$ cat src/rtl/lsu_sequencer.sv
// Load/store sequencer: one request at a time, split into up to two word-aligned bus beats.
// Latency: aligned load 3 cycles, aligned store 2 cycles, rejected request 1 cycle after acceptance.
// Backpressure: o_req_ready only in IDLE; beats are held stable until i_bus_ready.
module lsu_sequencer #(
  parameter bit ALLOW_MISALIGNED = 1'b1
) (
  input  logic        i_clk,
  input  logic        i_rst_n,
  input  logic        i_req_valid,
  output logic        o_req_ready,
  input  logic        i_req_we,
  input  logic [31:0] i_req_addr,
  input  logic [31:0] i_req_wdata,
  input  logic [1:0]  i_req_length,
  input  logic        i_req_signed,
  output logic        o_busy,
  output logic        o_bus_valid,
  input  logic        i_bus_ready,
  output logic [31:0] o_bus_addr,
  output logic [3:0]  o_bus_we,
  output logic [31:0] o_bus_wdata,
  input  logic        i_bus_rvalid,
  input  logic [31:0] i_bus_rdata,
  output logic        o_rsp_valid,
  output logic [31:0] o_rsp_rdata,
  output logic        o_rsp_err
);

  typedef enum logic [2:0] {
    S_IDLE, S_REQ0, S_WAIT0, S_REQ1, S_WAIT1, S_RESP
  } state_t;

  state_t      state_q;
  logic        we_q, signed_q;
  logic [1:0]  off_q, len_q;
  logic [3:0]  hi_mask_q;
  logic [31:0] rd0_q;

  logic        bus_valid_q, rsp_valid_q, rsp_err_q, busy_q, req_ready_q;
  logic [31:0] bus_addr_q, bus_wdata_q, rsp_rdata_q;
  logic [3:0]  bus_we_q;

  logic [3:0]  len_mask_d;
  logic [7:0]  mask_d;
  logic [31:0] wdata_d;
  logic        err_d;
  logic [1:0]  wlane_d;

  logic [31:0] src0_d, merged_d, rot_d, load_res_d;
  logic [1:0]  rlane_d;

  // Request decode: byte mask spanning both beats, lane-rotated store data, error detection.
  always_comb begin
    len_mask_d = 4'b0000;
    wlane_d    = 2'b00;
    wdata_d    = 32'h0;
    case (i_req_length)
      2'b00:   len_mask_d = 4'b0001;
      2'b01:   len_mask_d = 4'b0011;
      2'b10:   len_mask_d = 4'b1111;
      default: len_mask_d = 4'b0000;
    endcase
    mask_d = {4'b0000, len_mask_d} << i_req_addr[1:0];
    for (int i = 0; i < 4; i++) begin
      wlane_d = 2'(i) - i_req_addr[1:0];
      wdata_d[8*i +: 8] = i_req_wdata[8*wlane_d +: 8];
    end
    err_d = (i_req_length == 2'b11) || (!ALLOW_MISALIGNED && (mask_d[7:4] != 4'b0000));
  end

  // Load result: merge beats by lane, rotate the addressed bytes down to bit 0, then mask and extend.
  always_comb begin
    rlane_d  = 2'b00;
    merged_d = 32'h0;
    rot_d    = 32'h0;
    src0_d   = (state_q == S_WAIT1) ? rd0_q : i_bus_rdata;
    for (int i = 0; i < 4; i++) begin
      merged_d[8*i +: 8] = (2'(i) >= off_q) ? src0_d[8*i +: 8] : i_bus_rdata[8*i +: 8];
    end
    for (int i = 0; i < 4; i++) begin
      rlane_d = 2'(i) + off_q;
      rot_d[8*i +: 8] = merged_d[8*rlane_d +: 8];
    end
    case (len_q)
      2'b00:   load_res_d = {{24{signed_q & rot_d[7]}}, rot_d[7:0]};
      2'b01:   load_res_d = {{16{signed_q & rot_d[15]}}, rot_d[15:0]};
      default: load_res_d = rot_d;
    endcase
  end

  // Sequencer FSM with all outputs registered.
  always_ff @(posedge i_clk) begin
    if (!i_rst_n) begin
      state_q     <= S_IDLE;
      we_q        <= 1'b0;
      signed_q    <= 1'b0;
      off_q       <= 2'b00;
      len_q       <= 2'b00;
      hi_mask_q   <= 4'b0000;
      rd0_q       <= 32'h0;
      bus_valid_q <= 1'b0;
      bus_addr_q  <= 32'h0;
      bus_we_q    <= 4'b0000;
      bus_wdata_q <= 32'h0;
      rsp_valid_q <= 1'b0;
      rsp_rdata_q <= 32'h0;
      rsp_err_q   <= 1'b0;
      busy_q      <= 1'b0;
      req_ready_q <= 1'b1;
    end else begin
      case (state_q)
        S_IDLE: begin
          if (i_req_valid) begin
            we_q        <= i_req_we;
            signed_q    <= i_req_signed;
            off_q       <= i_req_addr[1:0];
            len_q       <= i_req_length;
            hi_mask_q   <= mask_d[7:4];
            busy_q      <= 1'b1;
            req_ready_q <= 1'b0;
            if (err_d) begin
              state_q     <= S_RESP;
              rsp_valid_q <= 1'b1;
              rsp_err_q   <= 1'b1;
              rsp_rdata_q <= 32'h0;
            end else begin
              state_q     <= S_REQ0;
              bus_valid_q <= 1'b1;
              bus_addr_q  <= {i_req_addr[31:2], 2'b00};
              bus_we_q    <= i_req_we ? mask_d[3:0] : 4'b0000;
              bus_wdata_q <= wdata_d;
            end
          end
        end
        S_REQ0: begin
          if (i_bus_ready) begin
            if (we_q && (hi_mask_q != 4'b0000)) begin
              // Second store beat reuses the same rotated data word.
              state_q    <= S_REQ1;
              bus_addr_q <= bus_addr_q + 32'd4;
              bus_we_q   <= hi_mask_q;
            end else if (we_q) begin
              state_q     <= S_RESP;
              bus_valid_q <= 1'b0;
              bus_we_q    <= 4'b0000;
              rsp_valid_q <= 1'b1;
              rsp_rdata_q <= 32'h0;
            end else begin
              state_q     <= S_WAIT0;
              bus_valid_q <= 1'b0;
            end
          end
        end
        S_WAIT0: begin
          if (i_bus_rvalid) begin
            if (hi_mask_q != 4'b0000) begin
              rd0_q       <= i_bus_rdata;
              state_q     <= S_REQ1;
              bus_valid_q <= 1'b1;
              bus_addr_q  <= bus_addr_q + 32'd4;
            end else begin
              state_q     <= S_RESP;
              rsp_valid_q <= 1'b1;
              rsp_rdata_q <= load_res_d;
            end
          end
        end
        S_REQ1: begin
          if (i_bus_ready) begin
            bus_valid_q <= 1'b0;
            bus_we_q    <= 4'b0000;
            if (we_q) begin
              state_q     <= S_RESP;
              rsp_valid_q <= 1'b1;
              rsp_rdata_q <= 32'h0;
            end else begin
              state_q <= S_WAIT1;
            end
          end
        end
        S_WAIT1: begin
          if (i_bus_rvalid) begin
            state_q     <= S_RESP;
            rsp_valid_q <= 1'b1;
            rsp_rdata_q <= load_res_d;
          end
        end
        default: begin
          state_q     <= S_IDLE;
          rsp_valid_q <= 1'b0;
          rsp_rdata_q <= 32'h0;
          rsp_err_q   <= 1'b0;
          busy_q      <= 1'b0;
          req_ready_q <= 1'b1;
        end
      endcase
    end
  end

  assign o_req_ready = req_ready_q;
  assign o_busy      = busy_q;
  assign o_bus_valid = bus_valid_q;
  assign o_bus_addr  = bus_addr_q;
  assign o_bus_we    = bus_we_q;
  assign o_bus_wdata = bus_wdata_q;
  assign o_rsp_valid = rsp_valid_q;
  assign o_rsp_rdata = rsp_rdata_q;
  assign o_rsp_err   = rsp_err_q;

endmodule

$ cat config.mk
export PLATFORM = asap7
export DESIGN_NAME = lsu_sequencer
export DESIGN_NICKNAME = d
export VERILOG_FILES = /design/src/rtl/lsu_sequencer.sv
export SDC_FILE = /design/constraint.sdc
export NUM_CORES = 1
export LEC_CHECK = 0
export ABC_AREA = 1
export ABC_CLOCK_PERIOD_IN_PS = 330
export BUFFER_PORTS_ARGS = -buffer_cell BUFx2_ASAP7_75t_R
export CORE_ASPECT_RATIO = 1.1
export CORE_MARGIN = 2
export CORE_UTILIZATION = 45
export CORNER = TC
export DETAILED_ROUTE_END_ITERATION = 16
export PLACE_DENSITY_LB_ADDON = 0.2
export SYNTH_ARGS = -nofsm -noshare
export SYNTH_HDL_FRONTEND = slang
export SYNTH_SLANG_ARGS = --single-unit
$ cat constraint.sdc
# times in ps, capacitances in fF
create_clock -name i_clk -period 330 [get_ports i_clk]
set_clock_uncertainty 5 [all_clocks]
set_input_delay 33 -clock i_clk [delete_from_list [all_inputs] [get_ports i_clk]]
set_output_delay 33 -clock i_clk [all_outputs]
set_load 2 [all_outputs]
==> run summary, run 1 <==
Clock latency on the worst-skew pair -> 88 ps
CP max stage cell -> DFFHQNx1
Setup WS pre-CTS -> -7.14 ps
Nets@finish -> 1767
Via density -> 6.96
Die ar. -> 493 um2
Core Area -> 327 um2
CP peak stage delay -> 68 ps
Critical path launch point type -> flop
Root buffer cell -> BUFx4
I/O Pins -> 210
Total Power -> 0.00325 W
Maxcap violations -> 0
First-pass GRT wire length -> 6300 um
Routed WL per cell -> 2.27 um
P per Cell Area -> 17200 nW/um2
H-tree depth -> 4
Pins Over Slew Limit -> 0
Final hold violation count -> 0
TritonCTS clock tree -> built
Area grow syn2layout -> 26.4%
GP Congestion -> 0.592
Slack of the critical path -> 6.45 ps
Final setup viols -> 0
Tmin final -> 324 ps
Post-Synthesis Cells -> 1299
Antenna-violating nets left -> 0
Pre-antenna DRT Iters -> 4
Total Wirelength -> 4120 um
Synth top area share -> 28.7%
Sequential element share of the synthesized area -> 28.7%
Hold_sp -> i_req_length[1]
Overall Global Routing Usage -> 9.95%
Most frequent CP cell -> INVx2
PortBufs -> 207
Register area -> 42.9 um2
Crit. End Element -> flop
Register bit total from synthesis -> 147
Post-DP HPWL -> 3140 um
Max-slew headroom -> 42.5%
Post-synthesis cell area -> 149 um2
Ant. Diodes -> 0
Post-synthesis async set-or-reset flop share -> 0%
Layout cell share with drive strength beyond 1 -> 41.9%
Synthesis Warnings -> 1
CP Max Fanout -> 11
Arrival @ worst endpoint -> 385 ps
Worst path cell trace -> INVx2, OR3x1, BUFx3, AND2x4, INVx2, BUFx6f, AND4x1, OAI21x1, AOI21x1
Multi-input logic area -> 93.4 um2
Mapped Avg Cell Area -> 0.115 um2
Crit path launch -> state_q[0]$_SDFFE_PN0P_
Die Y -> 23.1 um
Crit path kind -> reg -> reg
Static leakage -> 175 nW
Row count -> 70
CTS clock-pin slew for the worst setup and hold paths -> 18 ps
Grt ovf -> 0
Least-Margin Pin Slew -> 184 ps
Leading area contributor after synthesis -> DFFHQNx1
Area contributors post-synth -> DFFHQNx1 (29%), NAND2x1 (10%), AOI21x1 (10%)
Required @ worst endpoint -> 392 ps
Largest net degree at the start of global routing -> 85
Drt drc -> 0
Worst Hold Class -> in -> reg
RR Startpoint -> state_q[0]$_SDFFE_PN0P_
Peak VDD IR -> 5.62 mV
Die width -> 21.4 um
Fin crit share -> 98.0%
DR vias -> 12600
Maximum clock path buffer count -> 2
Max Freq -> 3090 MHz
Synth unique cells -> 32
Setup TNS -> 0 ps
Vias in the first global route -> 11800
Initial DRC Count -> 257
Clk sinks -> 147
Initial core utilization -> 45.7%
RSZ-0062 raised after global routing -> true
Core Util, Final -> 57.8%
CTS buffer count -> 17
Status -> complete, no violations
Predominant post-synthesis flop cell -> DFFHQNx1
Filler Cell Count -> 1900
synthesized netlist by cell type, types with 3 or more instances:
cell type and number:
AND2x2 70, AND3x1 35, AND4x1 4, AO21x1 92, AO32x1 5, AOI21x1 130
BUFx2 68, BUFx3 8, BUFx6f 5, DFFHQNx1 147, INVx1 146, INVx2 8
NAND2x1 174, NAND2x2 4, NAND3x1 3, NOR2x1 77, NOR2x2 3, NOR3x1 3
OA211x2 67, OA21x2 65, OAI21x1 112, OAI22x1 7, OR3x1 43, OR4x1 7
XOR2x2 7
metrics by stage:
stage	hold WS (ps)	area (um2)	std cells
final	5.12	189	1815
after floorplan	36.9	150	1300
after detailed placement	48.5	170	1643
after CTS	0.0620	187	1803
after global routing	1.11	189	1815
after global placement	48.4	170	1643
registers in the layout, indices dropped and copies added (netlist names), 2 cells and up:
register / cells
o_rsp_rdata: 32
o_bus_wdata: 32
o_bus_we: 4
hi_mask_q: 3
off_q: 2
len_q: 2
rd0_q: 32
o_bus_addr: 30
state_q: 3
area by class of cell:
cell class | instances | share of cell area, %
well taps | 140 | 2.16
inverters | 154 | 3.68
repair inverters | 1 | 0.0309
clock inverters | 8 | 0.533
flip-flops and latches | 147 | 22.8
multi-input cells | 913 | 49.5
clock buffers | 24 | 3.09
tie cells | 2 | 0.0464
repair buffers | 426 | 18.2
worst max-delay path: cells and delay by family, from the launching register on:
kind,cells,cell delay (ps)
and+or+nand+nor,3,102
buffers and inverters,4,97
AOI/OAI and AO/OA,2,26
DFF,1,68
power breakdown:
group	total [W]	internal, W	switching [W]
Clock	0.000630	0.000392	0.000238
Combinational	0.00180	0.000769	0.00103
Sequential	0.000816	0.000740	0.0000758
Total	0.00325	0.00190	0.00135
cells in the final DEF, fill, tap and decap left out, types with 3 or more instances in the layout:
cell type  instances
AO21x1            92
DFFHQNx2           3
BUFx3             64
AND4x1             4
OA21x2            65
AND2x2            69
DFFHQNx1         144
NOR2x1            73
OAI22x1            7
NOR3x2             3
OR3x1             43
INVx5              3
OAI21x1          112
INVx3              5
BUFx6f            25
NAND2x2            6
OA211x2           67
BUFx24             5
BUFx10            18
NAND2x1          172
AND3x1            34
BUFx2            335
INVx1            143
OR4x1              7
NOR2x2             7
AO32x1             5
XOR2x2             7
INVx2              9
AOI21x1          130
layer usage:
| layer | wire, um | global-route usage (%) |
|---|---|---|
| M4 | 375 | 4.00 |
| M5 | 186 | 3.05 |
| M6 | 0 | 0 |
| M2 | 1450 | 19.9 |
| M7 | 0 | 0 |
| M3 | 2110 | 21.2 |
kinds of logic (layout without fill, tap and decap cells):
| family | count (synthesis) | count (layout) | share of synthesized area (%) |
|---|---|---|---|
| simple gates | 426 | 426 | 26.1 |
| other cells | 1 | 2 | 0.0293 |
| flops | 147 | 147 | 28.7 |
| compound gates | 480 | 480 | 35.3 |
| buf+inv | 238 | 613 | 9.10 |
| xor+xnor | 7 | 7 | 0.753 |
final timing paths:
path / endpoint / slack [ps] / cells past startpoint
worst max register to register: o_bus_addr[23]$_SDFFE_PN0P_ / 6 / 9
worst min register to register: o_bus_valid$_SDFFE_PN0P_ / 48 / 1
worst min-delay path: hi_mask_q[0]$_SDFFE_PN0P_ / 5 / 5
worst max-delay path: o_bus_addr[23]$_SDFFE_PN0P_ / 6 / 9
what timing repair did:
item                       in CTS  in global routing
pin swaps                       3                 15
hold buffers                  124                  3
gates cloned                    1                  1
hold endpoints to repair       67                  3
resized for setup               6                 11
setup buffers                   3                  9
setup endpoints to repair      39                 62
No activity file was read; power rests on OpenSTA's default activity.
==> run 2: changes to the inputs <==
ABC_AREA = 0   (was 1)
==> run summary, run 2 <==
WL M4 -> 423 um (+13%)
Area grow syn2layout -> 27.3%
CP max stage cell -> OR5x1
Ant. Diodes -> 0 (unchanged)
CTS buffer count -> 17 (unchanged)
Most frequent cells in the layout -> BUFx2 (339), INVx1 (161), DFFHQNx1 (145)
Crit. End Element -> flop
Die width -> 21.0 um (-1.8%)
Worst path cell trace -> OR5x1, OR5x1, OR3x1, OR3x1, OA211x2, INVx1, AND4x1
Crit path kind -> reg -> reg
Tmin final -> 342 ps (+18.5 ps)
Max-slew headroom -> 48.6% (+6.1 points)
Leading area contributor after synthesis -> DFFHQNx1
Routed WL per cell -> 2.28 um (+0.66%)
Setup WS pre-CTS -> -18.7 ps (-11.5 ps)
Maxcap violations -> 0 (unchanged)
Pins Over Slew Limit -> 0 (unchanged)
Cell Area, Placed -> 164 um2 (-3.5%)
Hold_sp -> i_req_wdata[20]
Least-Margin Pin Slew -> 164 ps (-19.6 ps)
CP peak stage delay -> 59 ps (-10 ps)
Total Wirelength -> 4010 um (-2.7%)
I/O Pins -> 210 (unchanged)
Clock latency on the worst-skew pair -> 87 ps (about the same)
Required @ worst endpoint -> 397 ps (+6 ps)
Initial core utilization -> 46.0% (+0.35 points)
Synth unique cells -> 37 (+16%)
Slack of the critical path -> -12.0 ps (-18.5 ps)
Die ar. -> 476 um2 (-3.5%)
Maximum clock path buffer count -> 2 (unchanged)
DR vias -> 12800 (+1.6%)
Total Power -> 0.00330 W (+1.7%)
Register bit total from synthesis -> 147 (unchanged)
CP Max Fanout -> 5 (-6)
RR Startpoint -> o_bus_addr[6]$_SDFFE_PN0P_
Initial DRC Count -> 378 (+47%)
PortBufs -> 207 (unchanged)
Failing checks -> negative setup slack
Commonest non-fill, non-tap cell in the layout -> BUFx2
Row count -> 68 (-2.9%)
Antenna-violating nets left -> 0 (unchanged)
R2R Setup Slk -> -12 ps (-18 ps)
Max Freq -> 2920 MHz (-5.4%)
RSZ-0062 raised after global routing -> true
First-pass GRT wire length -> 6140 um (-2.5%)
Placed Cells -> 1581 (-3.8%)
Peak VDD IR -> 5.21 mV (-7.3%)
Fin crit share -> 104% (+5.6 points)
Via density -> 7.31 (+5.0%)
Post-synth top cells -> INVx1 (165), DFFHQNx1 (147), AO21x1 (130)
Sequential element share of the synthesized area -> 30.0% (+1.3 points)
Predominant post-synthesis flop cell -> DFFHQNx1
Wire length on M2 -> 1590 um (+9.5%)
Synth top area share -> 30.0% (+1.3 points)
Static leakage -> 173 nW (-1.3%)
Mapped Avg Cell Area -> 0.115 um2 (+0.46%)
Status -> finished, violations left
TritonCTS clock tree -> built
Post-synthesis async set-or-reset flop share -> 0% (unchanged)
Layout cell share with drive strength beyond 1 -> 47.9% (+6.1 points)
Die Y -> 22.7 um (-1.8%)
Arrival @ worst endpoint -> 409 ps (+24 ps)
Post-Synthesis Cells -> 1238 (-4.7%)
Grt ovf -> 0 (unchanged)
Pre-antenna DRT Iters -> 4 (unchanged)
Final Instance Count excl. Fillers -> 1755 (-3.3%)
Synthesis Warnings -> 1 (unchanged)
Clk sinks -> 147 (unchanged)
Critical path launch point type -> flop
Worst Hold Class -> in -> reg
Nets@finish -> 1712 (-3.1%)
Vias in the first global route -> 11500 (-3.3%)
Root buffer cell -> BUFx4
Overall Global Routing Usage -> 9.95% (about the same)
Core Area -> 310 um2 (-5.0%)
H-tree depth -> 4 (unchanged)
Drt drc -> 0 (unchanged)
Area contributors post-synth -> DFFHQNx1 (30%), OA211x2 (10%), AO21x1 (8.0%)
GP Congestion -> 0.592 (+0.10%)
P per Cell Area -> 18200 nW/um2 (+5.5%)
Fin area -> 182 um2 (-3.6%)
Post-synthesis cell area -> 143 um2 (-4.3%)
Largest net degree at the start of global routing -> 82 (-3.5%)
Crit path launch -> o_bus_addr[6]$_SDFFE_PN0P_
Count leader, synth -> INVx1
Final setup viols -> 26 (+26)
CTS clock-pin slew for the worst setup and hold paths -> 17 ps (about the same)
Routed wl M3 -> 1840 um (-12%)
Post-DP HPWL -> 2990 um (-4.7%)
Final hold violation count -> 0 (unchanged)
## run 2: final cells by class
class / instances / area [um2]
clock buffers: 23 / 5.07
clock inverters: 8 / 0.700
fillers: 1738 / 129
inverters: 165 / 7.30
multi-input cells: 822 / 85.6
flip-flops and latches: 147 / 42.9
well taps: 136 / 3.97
tie cells: 2 / 0.0875
repair buffers: 452 / 36.2
## run 2: report_power, final
| part | internal (W) | switching (W) | leakage (nW) |
|---|---|---|---|
| logic | 0.000916 | 0.00100 | 131 |
| registers | 0.000748 | 0.0000739 | 32.7 |
| clock network | 0.000335 | 0.000229 | 8.51 |
## run 2: metal layers
| metal | track usage (%) | share of wire [%] | vias to the layer above |
|---|---|---|---|
| M1 | - | - | 5076 |
| M2 | 23.7 | 40 | 6805 |
| M3 | 19.0 | 46 | 815 |
| M4 | 3.33 | 11 | 133 |
| M5 | 2.44 | 3.8 | 0 |
| M6 | 0 | 0 | 0 |
| M7 | 0 | 0 | - |
## run 2: path summary, 6_finish.rpt
check,endpoint,cells after the start
max,o_bus_addr[31]$_SDFFE_PN0P_,7
max reg2reg,o_bus_addr[31]$_SDFFE_PN0P_,7
min reg2reg,o_bus_wdata[31]$_SDFFE_PN0P_,1
min,o_bus_wdata[4]$_SDFFE_PN0P_,5
## run 2: kinds of logic after synthesis
logic type,share of synthesized area (%)
AOI/OAI and AO/OA,37.1
buffers and inverters,10.6
DFF,30.0
other,0.0306
xor gates and xnor gates,0.337
and+or+nand+nor,21.9
## run 2: worst max-delay path, delay by kind of cell (launching register included)
kind / cells / cell delay (ps)
buffers and inverters: 1 / 10
DFF: 1 / 53
and+or+nand+nor: 5 / 223
AOI/OAI and AO/OA: 1 / 36
## run 2: per-stage QoR
stage	util (%)	hold slack [ps]	TNS [ps]
2_1_floorplan	-	43.3	-270
3_3_place_gp	53.0	53.2	-98.1
3_5_place_dp	53.0	52.8	-187
4_1_cts	58.3	0.0706	-30.4
5_1_grt	58.6	3.01	-346
6_report	58.6	6.49	-62.9
## run 2: what timing repair did
item | in CTS | in global routing
hold endpoints to repair | 102 | 1
gates resized for setup | 10 | 10
cloned | 2 | 0
pin swaps | 11 | 15
setup endpoints to repair | 36 | 48
hold buffers | 130 | 1
setup buffers | 4 | 6
==> run 3: changes to the inputs <==
BUFFER_PORTS_ARGS = -buffer_cell BUFx4_ASAP7_75t_R   (was -buffer_cell BUFx2_ASAP7_75t_R)
==> run summary, run 3 (synthesis gave the netlist of run 2 again) <==
RSZ-0062 raised after global routing -> true
Area grow syn2layout -> 30.3%
Routed wl M3 -> 1820 um (-1.1%)
Fin crit share -> 100% (-3.3 points)
P per Cell Area -> 18400 nW/um2 (+1.1%)
Drt drc -> 0 (unchanged)
WHS Path Cells -> 4 (-1)
GP Congestion -> 0.583 (-1.6%)
Final Instance Count excl. Fillers -> 1720 (-2.0%)
Static leakage -> 186 nW (+7.8%)
Overall Global Routing Usage -> 9.73% (-0.23 points)
Antenna-violating nets left -> 0 (unchanged)
Die ar. -> 476 um2 (unchanged)
Pins Over Slew Limit -> 0 (unchanged)
CP Max Fanout -> 8 (+3)
Row count -> 68 (unchanged)
Maxcap violations -> 0 (unchanged)
Arrival @ worst endpoint -> 405 ps (-4 ps)
DR vias -> 12700 (-1.2%)
Net Sw Frac -> 37.8% (-1.7 points)
Root buffer cell -> BUFx4
H-tree depth -> 4 (unchanged)
Status -> finished, violations left
Routed WL per cell -> 2.33 um (+1.9%)
PortBufs -> 207 (unchanged)
P_int -> 0.00213 W (+6.4%)
Slack of the critical path -> -1.22 ps (+10.8 ps)
Reg power frac -> 24.1% (-0.8 points)
Nets@finish -> 1678 (-2.0%)
Crit path kind -> reg -> reg
Commonest non-fill, non-tap cell in the layout -> BUFx4
Initial DRC Count -> 379 (+0.26%)
Most frequent cells in the layout -> BUFx4 (208), INVx1 (161), DFFHQNx1 (145)
Die Y -> 22.7 um (unchanged)
TritonCTS clock tree -> built
Core Util, Final -> 60.0% (+1.4 points)
Fin area -> 186 um2 (+2.3%)
Layout cell share with drive strength beyond 1 -> 46.7% (-1.3 points)
Total Wirelength -> 4000 um (about the same)
Worst Hold Margin -> 3.27 ps (-3.23 ps)
Initial core utilization -> 46.0% (unchanged)
Failing checks -> negative setup slack
Critical path launch point type -> flop
Clock latency on the worst-skew pair -> 86 ps (about the same)
R2R depth -> 10 (+3)
Max Freq -> 3020 MHz (+3.3%)
Maximum clock path buffer count -> 2 (unchanged)
Worst Hold Class -> in -> reg
Largest net degree at the start of global routing -> 61 (-26%)
Post-DP HPWL -> 3000 um (+0.14%)
WL M4 -> 377 um (-11%)
Combinational share of power -> 58.3% (+0.3 points)
Max-slew headroom -> 65.0% (+16 points)
Sw Pwr -> 0.00129 W (-0.90%)
Final hold violation count -> 0 (unchanged)
Final setup viols -> 6 (-77%)
Via density -> 7.37 (+0.86%)
Filler Cell Count -> 1709 (-1.7%)
Placed Cells -> 1573 (-0.51%)
Vias in the first global route -> 11200 (-2.0%)
Clock share of power -> 17.5% (+0.4 points)
Required @ worst endpoint -> 404 ps (+7 ps)
Cell Area, Placed -> 170 um2 (+3.2%)
Peak VDD IR -> 5.43 mV (+4.1%)
Wire length on M2 -> 1630 um (+2.7%)
Ant. Diodes -> 0 (unchanged)
Grt ovf -> 0 (unchanged)
First-pass GRT wire length -> 6010 um (-2.0%)
Die width -> 21.0 um (unchanged)
Least-Margin Pin Slew -> 112 ps (-52.4 ps)
Crit. End Element -> flop
Tmin final -> 331 ps (-10.8 ps)
CTS clock-pin slew for the worst setup and hold paths -> 17 ps (about the same)
Core Area -> 310 um2 (unchanged)
CTS buffer count -> 17 (unchanged)
I/O Pins -> 210 (unchanged)
Pre-antenna DRT Iters -> 4 (unchanged)
Clk sinks -> 147 (unchanged)
## run 3: cell count changes in the layout (fill, tap and decap cells not counted), moves of 2 or more
cell / previous run / this run
INVx3: 5 / 1
BUFx12f: 0 / 3
BUFx6f: 26 / 21
AND2x2: 58 / 56
BUFx2: 339 / 98
AND2x4: 1 / 3
BUFx4: 1 / 208
BUFx3: 86 / 90
INVx6: 2 / 0
## run 3: path summary, 6_finish.rpt
check | slack, ps | endpoint | from
min | 3 | o_bus_wdata[2]$_SDFFE_PN0P_ | i_req_wdata[2]
max | -1 | o_rsp_rdata[24]$_SDFFE_PN0P_ | state_q[0]$_SDFFE_PN0P_
min reg2reg | 53 | o_bus_wdata[4]$_SDFFE_PN0P_ | o_bus_wdata[4]$_SDFFE_PN0P_
max reg2reg | -1 | o_rsp_rdata[24]$_SDFFE_PN0P_ | state_q[0]$_SDFFE_PN0P_
## run 3: power groups by stage
stage               logic [W]  clock network [W]  registers (W)
finish                0.00200           0.000599       0.000826
global route          0.00208           0.000619       0.000831
CTS                   0.00193           0.000603       0.000826
detailed placement    0.00189                  0       0.000845
global placement      0.00189                  0       0.000845
floorplan             0.00138                  0       0.000843
## run 3: through the flow
step / total power [W] / setup slack [ps] / setup TNS (ps)
2_1_floorplan: 0.00222 / -36.4 / -270
3_3_place_gp: 0.00273 / -16.8 / -235
3_5_place_dp: 0.00274 / -18.9 / -325
4_1_cts: 0.00336 / -5.14 / -75.6
5_1_grt: 0.00353 / -6.71 / -111
6_report: 0.00342 / -1.22 / -3.65
## run 3: critical path, cell delays in order (launching register included)
cell and delay (ps):
DFFHQNx1 55, BUFx6f 23, AND2x4 25, AND2x2 24, AO21x1 25, BUFx3 23
AO221x1 34, NOR2x1 20, BUFx6f 23, OR3x1 30, AO32x1 32
## run 3: what timing repair did
| item | CTS | global route |
|---|---|---|
| setup buffers | 3 | 15 |
| endpoints found under the setup margin | 45 | 61 |
| resized for setup | 4 | 17 |
| endpoints found under the hold margin | 64 | 17 |
| hold buffers | 80 | 17 |
| pin swaps | 11 | 16 |
| cloned | 0 | 2 |
## run 3: final cells by class
type                            count  area, um2  share of cell area [%]
Sequential cell                   147       42.9                    23.1
Tie cell                            2     0.0875                  0.0470
Clock inverter                      2      0.175                  0.0940
Multi-Input combinational cell    822       85.7                    46.1
Inverter                          165       7.28                    3.91
Clock buffer                       28       6.07                    3.26
Timing Repair Buffer              418       39.9                    21.5
Tap cell                          136       3.97                    2.13
## run 3: layer usage
| layer | track usage, % | part of all wire [%] | vias to the layer above |
|---|---|---|---|
| M7 | 0 | 0 | - |
| M6 | 0 | 0 | 0 |
| M5 | 2.71 | 4.3 | 2 |
| M4 | 3.01 | 9.4 | 130 |
| M3 | 18.6 | 46 | 750 |
| M2 | 23.0 | 41 | 6792 |
| M1 | - | - | 5007 |
